--- src/rtl/muldiv_pkg.sv ---
// Shared encodings for the iterative multiply/divide unit: op codes, FSM states,
// and the decode from MIPS R-type funct field to muldiv op.
package muldiv_pkg;

  localparam logic [1:0] MD_MUL  = 2'b00;
  localparam logic [1:0] MD_MULU = 2'b01;
  localparam logic [1:0] MD_DIV  = 2'b10;
  localparam logic [1:0] MD_DIVU = 2'b11;

  typedef enum logic [1:0] {
    ST_IDLE = 2'd0,
    ST_BUSY = 2'd1,
    ST_DONE = 2'd2
  } mdState_e;

  localparam logic [5:0] FN_MULT  = 6'h18;
  localparam logic [5:0] FN_MULTU = 6'h19;
  localparam logic [5:0] FN_DIV   = 6'h1A;
  localparam logic [5:0] FN_DIVU  = 6'h1B;

  function automatic logic [1:0] mdOpFromFunct(input logic [5:0] funct);
    case (funct)
      FN_MULT:  return MD_MUL;
      FN_MULTU: return MD_MULU;
      FN_DIV:   return MD_DIV;
      FN_DIVU:  return MD_DIVU;
      default:  return MD_MUL;
    endcase
  endfunction

endpackage

--- src/rtl/muldiv_step.sv ---
// One iteration of the shared datapath: shift-add multiply on {hi, lo}, or
// restoring shift-subtract divide on {remainder, quotient}.
module muldiv_step #(
  parameter int WIDTH = 32
) (
  input  logic                 divMode,
  input  logic [2*WIDTH-1:0]   accIn,
  input  logic [WIDTH-1:0]     operand,
  output logic [2*WIDTH-1:0]   accOut
);

  logic [WIDTH:0] sum;
  logic [WIDTH:0] shifted;
  logic [WIDTH:0] diff;

  always_comb begin
    sum     = {1'b0, accIn[2*WIDTH-1:WIDTH]} + (accIn[0] ? {1'b0, operand} : '0);
    shifted = {accIn[2*WIDTH-1:WIDTH], accIn[WIDTH-1]};
    diff    = shifted - {1'b0, operand};
    accOut  = {sum, accIn[WIDTH-1:1]};
    // Remainder stays below the divisor, so the W-bit slice never truncates.
    if (divMode) begin
      if (diff[WIDTH]) accOut = {shifted[WIDTH-1:0], accIn[WIDTH-2:0], 1'b0};
      else             accOut = {diff[WIDTH-1:0], accIn[WIDTH-2:0], 1'b1};
    end
  end

endmodule

--- src/rtl/muldiv_iter.sv ---
// Iterative signed/unsigned multiply and divide, one bit per cycle, with a
// shared start/annul/ready handshake and divide-by-zero detection.
module muldiv_iter
  import muldiv_pkg::*;
#(
  parameter int WIDTH = 32
) (
  input  logic                 clk,
  input  logic                 rst,
  input  logic                 start_i,
  input  logic                 annul_i,
  input  logic [1:0]           op_i,
  input  logic [WIDTH-1:0]     a_i,
  input  logic [WIDTH-1:0]     b_i,
  output logic [2*WIDTH-1:0]   result_o,
  output logic                 ready_o,
  output logic                 busy_o,
  output logic                 dbz_o,
  output mdState_e             dbgState
);

  // Handshake: start_i is sampled only in IDLE; ready_o is a one-cycle pulse in
  // DONE with result_o valid; annul_i returns to IDLE from any state.
  localparam int CW = $clog2(WIDTH) + 1;
  localparam logic [CW-1:0] LAST = CW'(WIDTH - 1);

  mdState_e             state, nextState;
  logic [1:0]           opReg;
  logic                 signA, signB;
  logic [WIDTH-1:0]     operand;
  logic [2*WIDTH-1:0]   acc, stepAcc;
  logic [CW-1:0]        cnt;
  logic [2*WIDTH-1:0]   resultReg;
  logic                 dbzReg;

  logic                 inSigned, inDiv, divByZero;
  logic [WIDTH-1:0]     absA, absB;
  logic                 opSigned, opDiv, negQuot, negRem;
  logic [WIDTH-1:0]     quot, rem, quotFix, remFix;
  logic [2*WIDTH-1:0]   prodFix, finalResult;

  assign inSigned  = (op_i == MD_MUL) || (op_i == MD_DIV);
  assign inDiv     = (op_i == MD_DIV) || (op_i == MD_DIVU);
  assign divByZero = inDiv && (b_i == '0);
  assign absA = (inSigned && a_i[WIDTH-1]) ? (~a_i + WIDTH'(1)) : a_i;
  assign absB = (inSigned && b_i[WIDTH-1]) ? (~b_i + WIDTH'(1)) : b_i;

  assign opSigned = (opReg == MD_MUL) || (opReg == MD_DIV);
  assign opDiv    = (opReg == MD_DIV) || (opReg == MD_DIVU);

  muldiv_step #(.WIDTH(WIDTH)) uStep (
    .divMode (opDiv),
    .accIn   (acc),
    .operand (operand),
    .accOut  (stepAcc)
  );

  // Sign fix applied to the final iteration's output as it is registered.
  always_comb begin
    negQuot     = opSigned && (signA ^ signB);
    negRem      = opSigned && signA;
    quot        = stepAcc[WIDTH-1:0];
    rem         = stepAcc[2*WIDTH-1:WIDTH];
    quotFix     = negQuot ? (~quot + WIDTH'(1)) : quot;
    remFix      = negRem ? (~rem + WIDTH'(1)) : rem;
    prodFix     = negQuot ? (~stepAcc + (2*WIDTH)'(1)) : stepAcc;
    finalResult = opDiv ? {remFix, quotFix} : prodFix;
  end

  always_ff @(posedge clk) begin
    if (rst) state <= ST_IDLE;
    else     state <= nextState;
  end

  always_comb begin
    nextState = state;
    case (state)
      ST_IDLE: if (start_i) nextState = divByZero ? ST_DONE : ST_BUSY;
      ST_BUSY: if (cnt == LAST) nextState = ST_DONE;
      ST_DONE: nextState = ST_IDLE;
      default: nextState = ST_IDLE;
    endcase
    if (annul_i) nextState = ST_IDLE;
  end

  always_ff @(posedge clk) begin
    if (rst) begin
      opReg     <= MD_MUL;
      signA     <= 1'b0;
      signB     <= 1'b0;
      operand   <= '0;
      acc       <= '0;
      cnt       <= '0;
      resultReg <= '0;
      dbzReg    <= 1'b0;
    end else if (!annul_i) begin
      case (state)
        ST_IDLE: begin
          if (start_i) begin
            opReg <= op_i;
            signA <= a_i[WIDTH-1];
            signB <= b_i[WIDTH-1];
            cnt   <= '0;
            if (inDiv) begin
              operand <= absB;
              acc     <= {{WIDTH{1'b0}}, absA};
            end else begin
              operand <= absA;
              acc     <= {{WIDTH{1'b0}}, absB};
            end
            if (divByZero) begin
              resultReg <= {a_i, {WIDTH{1'b1}}};
              dbzReg    <= 1'b1;
            end
          end
        end
        ST_BUSY: begin
          acc <= stepAcc;
          cnt <= cnt + CW'(1);
          if (cnt == LAST) begin
            resultReg <= finalResult;
            dbzReg    <= 1'b0;
          end
        end
        default: ;
      endcase
    end
  end

  assign result_o = resultReg;
  assign dbz_o    = dbzReg;
  assign ready_o  = (state == ST_DONE);
  assign busy_o   = (state != ST_IDLE);
  assign dbgState = state;

endmodule

--- config.mk ---
export PLATFORM = ihp-sg13g2
export DESIGN_NAME = muldiv_iter
export DESIGN_NICKNAME = d
export VERILOG_FILES = /design/src/rtl/muldiv_pkg.sv /design/src/rtl/muldiv_step.sv /design/src/rtl/muldiv_iter.sv
export SDC_FILE = /design/constraint.sdc
export NUM_CORES = 1
export LEC_CHECK = 0
export BUFFER_PORTS_ARGS = -buffer_cell sg13g2_buf_2
export CAP_MARGIN = 10
export CORE_MARGIN = 20
export CORE_UTILIZATION = 25
export DETAILED_ROUTE_END_ITERATION = 7
export PLACE_DENSITY = 0.38
export SYNTH_ARGS = -nofsm -noshare
export SYNTH_HDL_FRONTEND = slang
export SYNTH_HIERARCHICAL = 1
export SYNTH_SLANG_ARGS = --single-unit
export TNS_END_PERCENT = 100
--- constraint.sdc ---
create_clock -name clk -period 7.65 [get_ports clk]
set_input_delay 0.765 -clock clk [delete_from_list [all_inputs] [get_ports clk]]
set_output_delay 0.765 -clock clk [all_outputs]
set_load 0.02 [all_outputs]
==> results.cfg, run 1 <==
[status]
status = finished, violations left
failed_checks = max-fanout violations

[global_routing]
grt_pass1_vias = 18000
antenna_found_initial = 0
grtUsageTotal = 0.0867
grt_max_degree = 17
grt.overflow.total = 0
grt_pass1_wl_um = 144000

[timing]
clock-skew-final_ps = 10.2
final-setup-viol-count = 0
holdWs_ps = 303
drv_fanout = 1
hold_viol = 0
fin_setup_tns_ps = 0
slew_viol_final = 0
clock.fmax_mhz = 200
min_period_over_period = 0.655
tightest_slew_ps = 909
layout_setup_ws_ps = 2640
slew_headroom = 0.637
finalCriticalPeriod_ps = 5010
grt_setup_unrepaired = no

[final_layout]
fillers = 8381
layout-drive-gt1-share = 0.0878
multi_input_area_mm2 = 0.0190
stdcell_count = 2700
diodes = 0
seq_area_mm2 = 0.00848
fin_nets = 2759
final_cell_area_mm2 = 0.0343
area_growth_pct = 13.2

[critical_path]
critPathMaxFanout = 8
cp_num_buf_inv = 2
cp_slowest_cell = nand3_1
cp-start-kind = flop
required_ps = 7830
reg2reg_depth = 23
arrival_ps = 5190
slowest_delay_ps = 600
crit_cells = 23
crit_family = simple AND/OR/NAND/NOR gates
critPathKind = reg2reg
crit_chain = buf_1, a221oi_1, nor2_1, nand4_1, a221oi_1, nor4_1, nor4_2, or4_2, a221oi_1, nor4_2, a21o_1, nand3_1, buf_1, nor2_1, xnor2_1, a21oi_1, nor2_1, and4_1, nand4_1, mux2_1, o21ai_1, nand3_1, a21oi_1
cp-end-kind = flop

[synthesis]
yosysTopAreaCell = dfrbpq_1
synth.avg_cell_area_um2 = 13.0
synth_top_area_share = 0.279
seq_area_frac_synth = 0.279
ys_top_cells_by_area = dfrbpq_1, xnor2_1, a21oi_1
ys.flop_type = dfrbpq_1
netlist_area_mm2 = 0.0303
synth_cell_types = 42
synthCells = 2336
ys_ff_latch = 173
ys_warn_count = 4

[placed_design]
dp.cells = 2638
gp_congestion = 0.520
place_area_mm2 = 0.0321
pre_cts_ws_ps = 2600
port_buffers = 138
hpwl_um = 84600

[routing]
metal2Wirelength_um = 50100
wl_per_cell_um = 37.4
viasPerCell = 6.45
highest_layer = Metal5
post-route-drc-count = 0
drt_iter0_markers = 941
wl_metal3_um = 48200
final_antenna_net_count = 0
wirelength_um = 101000
vias = 17400
dr.pass1.iters = 5
metal4WireLength_um = 2660

[floorplanning]
n_tap_cell = 0
placementRows = 91
core-area_mm2 = 0.120
io_pins = 139
die-area_mm2 = 0.151
start_util = 0.253
die_y_um = 388
die_w_um = 388

[worst_hold_path]
hold_depth = 2
hold_class = reg2reg

[clock_network]
clkSinkCount = 173
cts_tree = built
post_cts_resized = 0
hold_buffers = 0
clockBufferDepth = 3
cts_setup_buffers = 0
htree_levels = 5
clock_latency_ps = 310
cts_root_buf = buf_16
clk_pin_slew_worst_paths_ps = 20
cts_made_buffers = 49

[power_and_ir_drop]
power_leakage_nw = 5430
power.density_mw_per_mm2 = 92.2
vdd_drop_max_mv = 2.58

[job]
drv_cap = 0
[report_power, final]
group	internal (mW)	total, mW	switching, mW
combinational	0.183	0.523	0.340
clock	0.934	1.35	0.406
sequential	1.27	1.30	0.0286
[synth_stat cells, types with 8 or more instances]
cell      number
xor2_1        62
nand3_1       95
buf_4         32
nand3b_1      16
nor2b_1       49
or2_1         25
a22oi_1       71
dfrbpq_1     173
and2_1        36
or3_1         10
nor2_1       221
buf_8         19
inv_1         79
a221oi_1      54
a21oi_1      274
buf_2         37
nand2_1      247
a21o_1        32
mux2_1        59
nand2b_1      57
nor3_1        55
inv_2          9
nor4_2        21
and4_1         8
o21ai_1      192
nand4_1       18
or4_1          8
buf_1        127
nor4_1        37
and3_1        14
xnor2_1      175
[layer usage]
metal | vias to the layer above | track usage
Metal1 | 8733 | -
Metal5 | - | 0
Metal4 | 12 | 0.00128
Metal3 | 376 | 0.152
Metal2 | 8283 | 0.197
[final cells by class]
class,count,share of cell area
inverters,88,0.0144
tie cells,173,0.0366
flip-flops and latches,173,0.247
multi-input cells,1856,0.555
clock inverters,13,0.00206
clock buffers,49,0.0647
repair buffers,348,0.0808
[kinds of logic (layout without fill, tap and decap cells)]
kind of cell	Yosys count	after routing	share of synthesized area
and+or+nand+nor	935	935	0.274
AOI/OAI and AO/OA	625	625	0.205
buffers and inverters	306	498	0.0924
xor gates and xnor gates	237	237	0.113
DFF	173	173	0.279
muxes	59	59	0.0353
other	1	173	0.000239
[worst reg2reg max path: cells and delay by family (launching register included)]
family / cells / stage delay (ps)
and+or+nand+nor: 12 / 2660
AOI/OAI and AO/OA: 7 / 1230
buffers and inverters: 2 / 480
DFF: 1 / 230
muxes: 1 / 170
xor gates and xnor gates: 1 / 100
[final timing paths]
check,slack [ps],from,endpoint
hold / removal,300,result_o[8]$_SDFFE_PP0P_,result_o[8]$_SDFFE_PP0P_
setup / recovery,2640,acc[36]$_SDFFE_PP0P_,result_o[55]$_SDFFE_PP0P_
setup reg to reg,2640,acc[36]$_SDFFE_PP0P_,result_o[55]$_SDFFE_PP0P_
hold reg to reg,300,result_o[8]$_SDFFE_PP0P_,result_o[8]$_SDFFE_PP0P_
[placed cells by master, fill, tap and decap left out, drive strengths merged]
cell type	instances
or2	27
xnor2	175
and4	9
a221oi	54
nand3	95
nor2b	50
nand3b	16
and3	14
tiehi	173
nor3	60
mux2	59
a22oi	71
nor4	58
nand2b	57
or4	11
nand4	18
buf	397
nor2	224
a21o	32
dfrbpq	173
o21ai	192
or3	11
inv	101
and2	36
xor2	62
a21oi	276
nand2	249
[per-stage QoR]
step	utilization	power (mW)
2_1_floorplan	-	1.66
3_3_place_gp	0.268	1.83
3_5_place_dp	0.268	1.83
4_1_cts	0.287	3.18
5_1_grt	0.287	3.28
6_report	0.287	3.17
[sequential cells by signal, summed over array words and instances, names as in the netlist, 2 cells and up]
name and count:
cnt 6, result_o 64, operand 32, acc 64, dbgState 2, opReg 2
Note: power is estimated with default switching activity, not from simulation.
==> run 2, diff against run 1 <==
ABC_AREA = 1   (was unset)
clock period = 4.9 ns   (was 7.65 ns; I/O delays follow)
==> run 2 against run 1 <==
Net effect:
- largest cell class unchanged
- final area up 1.8%
- sequential cell count unchanged
- synthesized area down 9.0%
- count of clock-buffer cells in the layout unchanged
- critical endpoint unchanged
- critical path type unchanged
- critical path depth up 42
- the flow finishes with violations (max-fanout violations, negative setup slack)
- highest routed layer unchanged
- power up 70%
- synthesized cell count up 0.51%
==> results.cfg, run 2 <==
[global_routing]
grtUsageTotal = 0.0891
antenna_found_initial = 0
grt_pass1_vias = 17500
grt_pass1_wl_um = 136000
grt.overflow.total = 0
grt_max_degree = 17

[synthesis]
ys_ff_latch = 173
synth_cell_types = 39
synthTopCellsByCount = nand2_1, a21oi_1, o21ai_1
seq_area_frac_synth = 0.307
netlist_area_mm2 = 0.0276
synth.avg_cell_area_um2 = 11.8
ys_top_cells_by_area = dfrbpq_1, a21oi_1, nand2_1
yosys.cell_count.top_type = nand2_1
ys.flop_type = dfrbpq_1
synthCells = 2348
yosysTopAreaCell = dfrbpq_1
synth_top_area_share = 0.307
ys_warn_count = 4

[timing]
min_period_over_period = 1.01
slew_headroom = 0.781
final-setup-viol-count = 7
clock-skew-final_ps = 45.9
clock.fmax_mhz = 201
grt_setup_unrepaired = yes
finalCriticalPeriod_ps = 4970
drv_fanout = 1
slew_viol_final = 0
fin_setup_tns_ps = -304
hold_viol = 0
tightest_slew_ps = 550
layout_setup_ws_ps = -69.2

[clock_network]
clock_latency_ps = 330
hold_buffers = 0
clk_pin_slew_worst_paths_ps = 20
htree_levels = 5
clockBufferDepth = 3
cts_made_buffers = 49
cts_tree = built
cts_root_buf = buf_16
clkSinkCount = 173

[floorplanning]
placementRows = 87
die_w_um = 372
start_util = 0.253
die_y_um = 372
n_tap_cell = 0
core-area_mm2 = 0.109
die-area_mm2 = 0.139
io_pins = 139

[power_and_ir_drop]
vdd_drop_max_mv = 11.1
p_sw_frac = 0.268
power.density_mw_per_mm2 = 154
sequentialPowerShare = 0.381
p_switching_mw = 1.45
power.internal_mw = 3.94
pwr-share-clk = 0.381
power_frac_comb = 0.238
power_leakage_nw = 4730

[final_layout]
final_cell_mix = buf_1, nand2_1, a21oi_1
final_util = 0.321
layout-drive-gt1-share = 0.117
final_common_cell = buf_1
fin_nets = 3125
area_growth_pct = 26.7
diodes = 0

[status]
failed_checks = max-fanout violations, negative setup slack
status = finished, violations left

[routing]
vias = 17900
post-route-drc-count = 0
metal4WireLength_um = 3920
final_antenna_net_count = 0
wl_metal3_um = 44500
wirelength_um = 97000
viasPerCell = 5.85
wl_per_cell_um = 31.6
drt_iter0_markers = 1014
metal2Wirelength_um = 48600
dr.pass1.iters = 7

[critical_path]
critPathKind = reg2reg
cp-end-kind = flop
arrival_ps = 5180
reg2reg_to = result_o[55]$_SDFFE_PP0P_
crit-reg2reg-launch = acc[32]$_SDFFE_PP0P_
required_ps = 5110
cp_slowest_cell = dfrbpq_2
crit_top_cell = buf_1
startpoint = acc[32]$_SDFFE_PP0P_
reg2reg_depth = 65
slowest_delay_ps = 190
critPathMaxFanout = 3
rrSetupSlack_ps = -70
cp-start-kind = flop

[worst_hold_path]
whs_endpoint = result_o[0]$_SDFFE_PP0P_
hp-start = result_o[0]$_SDFFE_PP0P_
hold_depth = 2
hold_class = reg2reg

[placed_design]
port_buffers = 138
gp_congestion = 0.511
hpwl_um = 81100

[job]
drv_cap = 0
## run 2: cell count changes after synthesis, sizes merged, moves of 54 or more
cell / previous run / this run
o21ai: 192 / 273
nand2: 249 / 394
mux2: 59 / 5
buf: 218 / 125
xnor2: 175 / 100
inv: 88 / 254
## run 2: through the flow
| stage | setup WS (ps) | area, um^2 | cells | hold WS (ps) | power, mW |
|---|---|---|---|---|---|
| after floorplan | 294 | 28800 | 2520 | 264 | 2.78 |
| after global placement | -154 | 31400 | 2887 | 278 | 3.24 |
| after detailed placement | -200 | 31400 | 2887 | 280 | 3.23 |
| after CTS | 16.7 | 33800 | 2950 | 287 | 5.31 |
| after global routing | -435 | 35000 | 3066 | 202 | 5.65 |
| final | -69.2 | 35000 | 3066 | 283 | 5.39 |
## run 2: per-layer routing
layer / global-route usage / up-vias / share of wire
Metal5: 0 / - / 0.000072
Metal2: 0.210 / 8282 / 0.50
Metal1: - / 9161 / -
Metal3: 0.150 / 493 / 0.46
Metal4: 0.00159 / 6 / 0.040
## run 2: power by group through the flow
stage / clock (mW) / combinational (mW) / sequential, mW
2_1_floorplan: 0 / 0.725 / 2.05
3_3_place_gp: 0 / 1.17 / 2.07
3_5_place_dp: 0 / 1.16 / 2.07
4_1_cts: 2.08 / 1.17 / 2.06
5_1_grt: 2.16 / 1.43 / 2.06
6_report: 2.06 / 1.28 / 2.06
## run 2: layout make-up
| type | instances | area, um^2 |
|---|---|---|
| clock buffers | 49 | 2220 |
| clock inverters | 13 | 70.8 |
| fillers | 7630 | 74100 |
| inverters | 254 | 1450 |
| multi-input cells | 1792 | 16600 |
| flip-flops and latches | 173 | 8480 |
| tie cells | 173 | 1260 |
| repair buffers | 612 | 4930 |
## run 2: worst max-delay path, delay by kind of cell, from the launching register on
kind / cells / cell delay [ps]
AO/OA/AOI/OAI: 3 / 270
AND/OR/NAND/NOR: 10 / 820
XOR/XNOR: 1 / 70
flip-flops: 1 / 190
buffers and inverters: 51 / 3530
## run 2: worst max-delay path by stage
stage | end | slack [ps]
after CTS | result_o[52]$_SDFFE_PP0P_ | 20
after global routing | result_o[47]$_SDFFE_PP0P_ | -430
after floorplan | result_o[62]$_SDFFE_PP0P_ | 290
after detailed placement | result_o[52]$_SDFFE_PP0P_ | -200
final | result_o[55]$_SDFFE_PP0P_ | -70
after global placement | result_o[63]$_SDFFE_PP0P_ | -150
## run 2: kinds of logic (layout without fill, tap and decap cells)
| group | after synthesis | in the layout | share of synthesized area |
|---|---|---|---|
| compound gates | 645 | 645 | 0.219 |
| other cells | 1 | 173 | 0.000263 |
| buf+inv | 382 | 928 | 0.104 |
| mux | 5 | 5 | 0.00329 |
| flops | 173 | 173 | 0.307 |
| simple gates | 1032 | 1032 | 0.308 |
| xor+xnor | 110 | 110 | 0.0579 |
## run 2: timing repair
action,4_1_cts,5_1_grt
resized for setup,15,83
pin swaps,9,45
endpoints found under the setup margin,30,43
cloned,0,0
setup buffers,2,121
==> run 3, diff against run 2 <==
CAP_MARGIN = unset   (was 10)
SKIP_LAST_GASP = 1   (was unset)
==> run 3 against run 2 <==
Net effect:
- critical path type unchanged
- die area unchanged
- global-route usage unchanged
- register-to-register slack about the same
- largest power group unchanged
- critical endpoint is now result_o[51]$_SDFFE_PP0P_
- the run still ends with max-fanout violations, negative setup slack unresolved
- highest routed layer unchanged
- non-clock buffer count unchanged
==> results.cfg, run 3 (same netlist as run 2, synthesis figures left out) <==
[global_routing]
grt_max_degree = 17
metal3_usage = 0.150
grt.overflow.total = 0
grt_pass1_vias = 17500
globalRoute.busiestLayer = Metal2
grt_pass1_wl_um = 136000
use_metal4 = 0.00159
grtUsageTotal = 0.0891
use_metal2 = 0.210
antenna_found_initial = 0

[floorplanning]
n_tap_cell = 0
die_w_um = 372
start_util = 0.253
placementRows = 87
die_y_um = 372
core-area_mm2 = 0.109
io_pins = 139
die-area_mm2 = 0.139

[clock_network]
clockBufferDepth = 3
cts_tree = built
clock_latency_ps = 330
clkSinkCount = 173
cts_root_buf = buf_16
clk_pin_slew_worst_paths_ps = 20
hold_buffers = 0
cts_made_buffers = 49
htree_levels = 5

[placed_design]
place_area_mm2 = 0.0314
gp_congestion = 0.511
port_buffers = 138
hpwl_um = 81100
dp.cells = 2887

[timing]
slew_viol_final = 0
drv_fanout = 1
tightest_slew_ps = 577
finalCriticalPeriod_ps = 4960
grt_setup_unrepaired = yes
final-setup-viol-count = 5
slew_headroom = 0.770
min_period_over_period = 1.01
fin_setup_tns_ps = -207
clock-skew-final_ps = 46.1
layout_setup_ws_ps = -62.9
clock.fmax_mhz = 201
hold_viol = 0

[critical_path]
cp_slowest_cell = dfrbpq_2
crit_family = buffers and inverters
cp-start-kind = flop
critPathKind = reg2reg
cp_num_buf_inv = 36
critPathMaxFanout = 3
required_ps = 5120
crit_top_cell = buf_1
slowest_delay_ps = 190
cp-end-kind = flop
arrival_ps = 5180

[status]
status = finished, violations left
failed_checks = max-fanout violations, negative setup slack

[routing]
drt_iter0_markers = 975
wirelength_um = 97000
wl_per_cell_um = 31.6
dr.pass1.iters = 5
viasPerCell = 5.85
final_antenna_net_count = 0
vias = 17900
post-route-drc-count = 0

[job]
drv_cap = 0

[final_layout]
diodes = 0
fillers = 7630
final_cell_area_mm2 = 0.0350
area_growth_pct = 26.7
layout-drive-gt1-share = 0.117
seq_area_mm2 = 0.00848
final_common_cell = buf_1
multi_input_area_mm2 = 0.0166
stdcell_count = 3066
fin_nets = 3125
final_util = 0.321
final_cell_mix = buf_1, nand2_1, a21oi_1

[worst_hold_path]
hold_class = reg2reg

[power_and_ir_drop]
power_leakage_nw = 4730
power.density_mw_per_mm2 = 154
vdd_drop_max_mv = 11.2
==> run 3: cell type report <==
cell class | count | area share
repair buffers | 612 | 0.141
tie cells | 173 | 0.0359
multi-input cells | 1792 | 0.474
clock inverters | 13 | 0.00202
inverters | 254 | 0.0414
flip-flops and latches | 173 | 0.243
clock buffers | 49 | 0.0635
==> run 3: per-stage QoR <==
step	worst slack, ps	hold WS, ps	power [mW]
2_1_floorplan	294	264	2.78
3_3_place_gp	-154	278	3.24
3_5_place_dp	-200	280	3.23
4_1_cts	16.7	287	5.31
5_1_grt	-435	202	5.65
6_report	-62.9	283	5.40
==> run 3: worst paths after layout <==
path | slack (ps) | endpoint | cells after the start | startpoint
max | -60 | result_o[51]$_SDFFE_PP0P_ | 65 | acc[32]$_SDFFE_PP0P_
min | 280 | result_o[0]$_SDFFE_PP0P_ | 2 | result_o[0]$_SDFFE_PP0P_
max reg2reg | -60 | result_o[51]$_SDFFE_PP0P_ | 65 | acc[32]$_SDFFE_PP0P_
min reg2reg | 280 | result_o[0]$_SDFFE_PP0P_ | 2 | result_o[0]$_SDFFE_PP0P_
==> run 3: timing repair <==
action                     CTS  global route
gates resized for setup     15            83
setup buffers                2           121
setup endpoints to repair   30            43
pin swaps                    9            45
==> run 3: routing by layer <==
| metal | part of all wire | vias up | routed length [um] |
|---|---|---|---|
| Metal5 | 0.000021 | - | 2 |
| Metal4 | 0.039 | 2 | 3770 |
| Metal3 | 0.46 | 472 | 44400 |
| Metal2 | 0.50 | 8286 | 48800 |
| Metal1 | - | 9164 | - |
==> run 3: where the power goes <==
part	total, mW	internal, mW	switching, mW
registers	2.06	2.01	0.0498
logic	1.28	0.482	0.802
clock network	2.06	1.46	0.596
==> run 3: worst reg2reg max path: cells and delay by family (launching register included) <==
kind                   cells  stage delay (ps)
AO/OA/AOI/OAI              7              650
buffers and inverters     36             2530
flip-flops                 1              190
AND/OR/NAND/NOR           22             1570
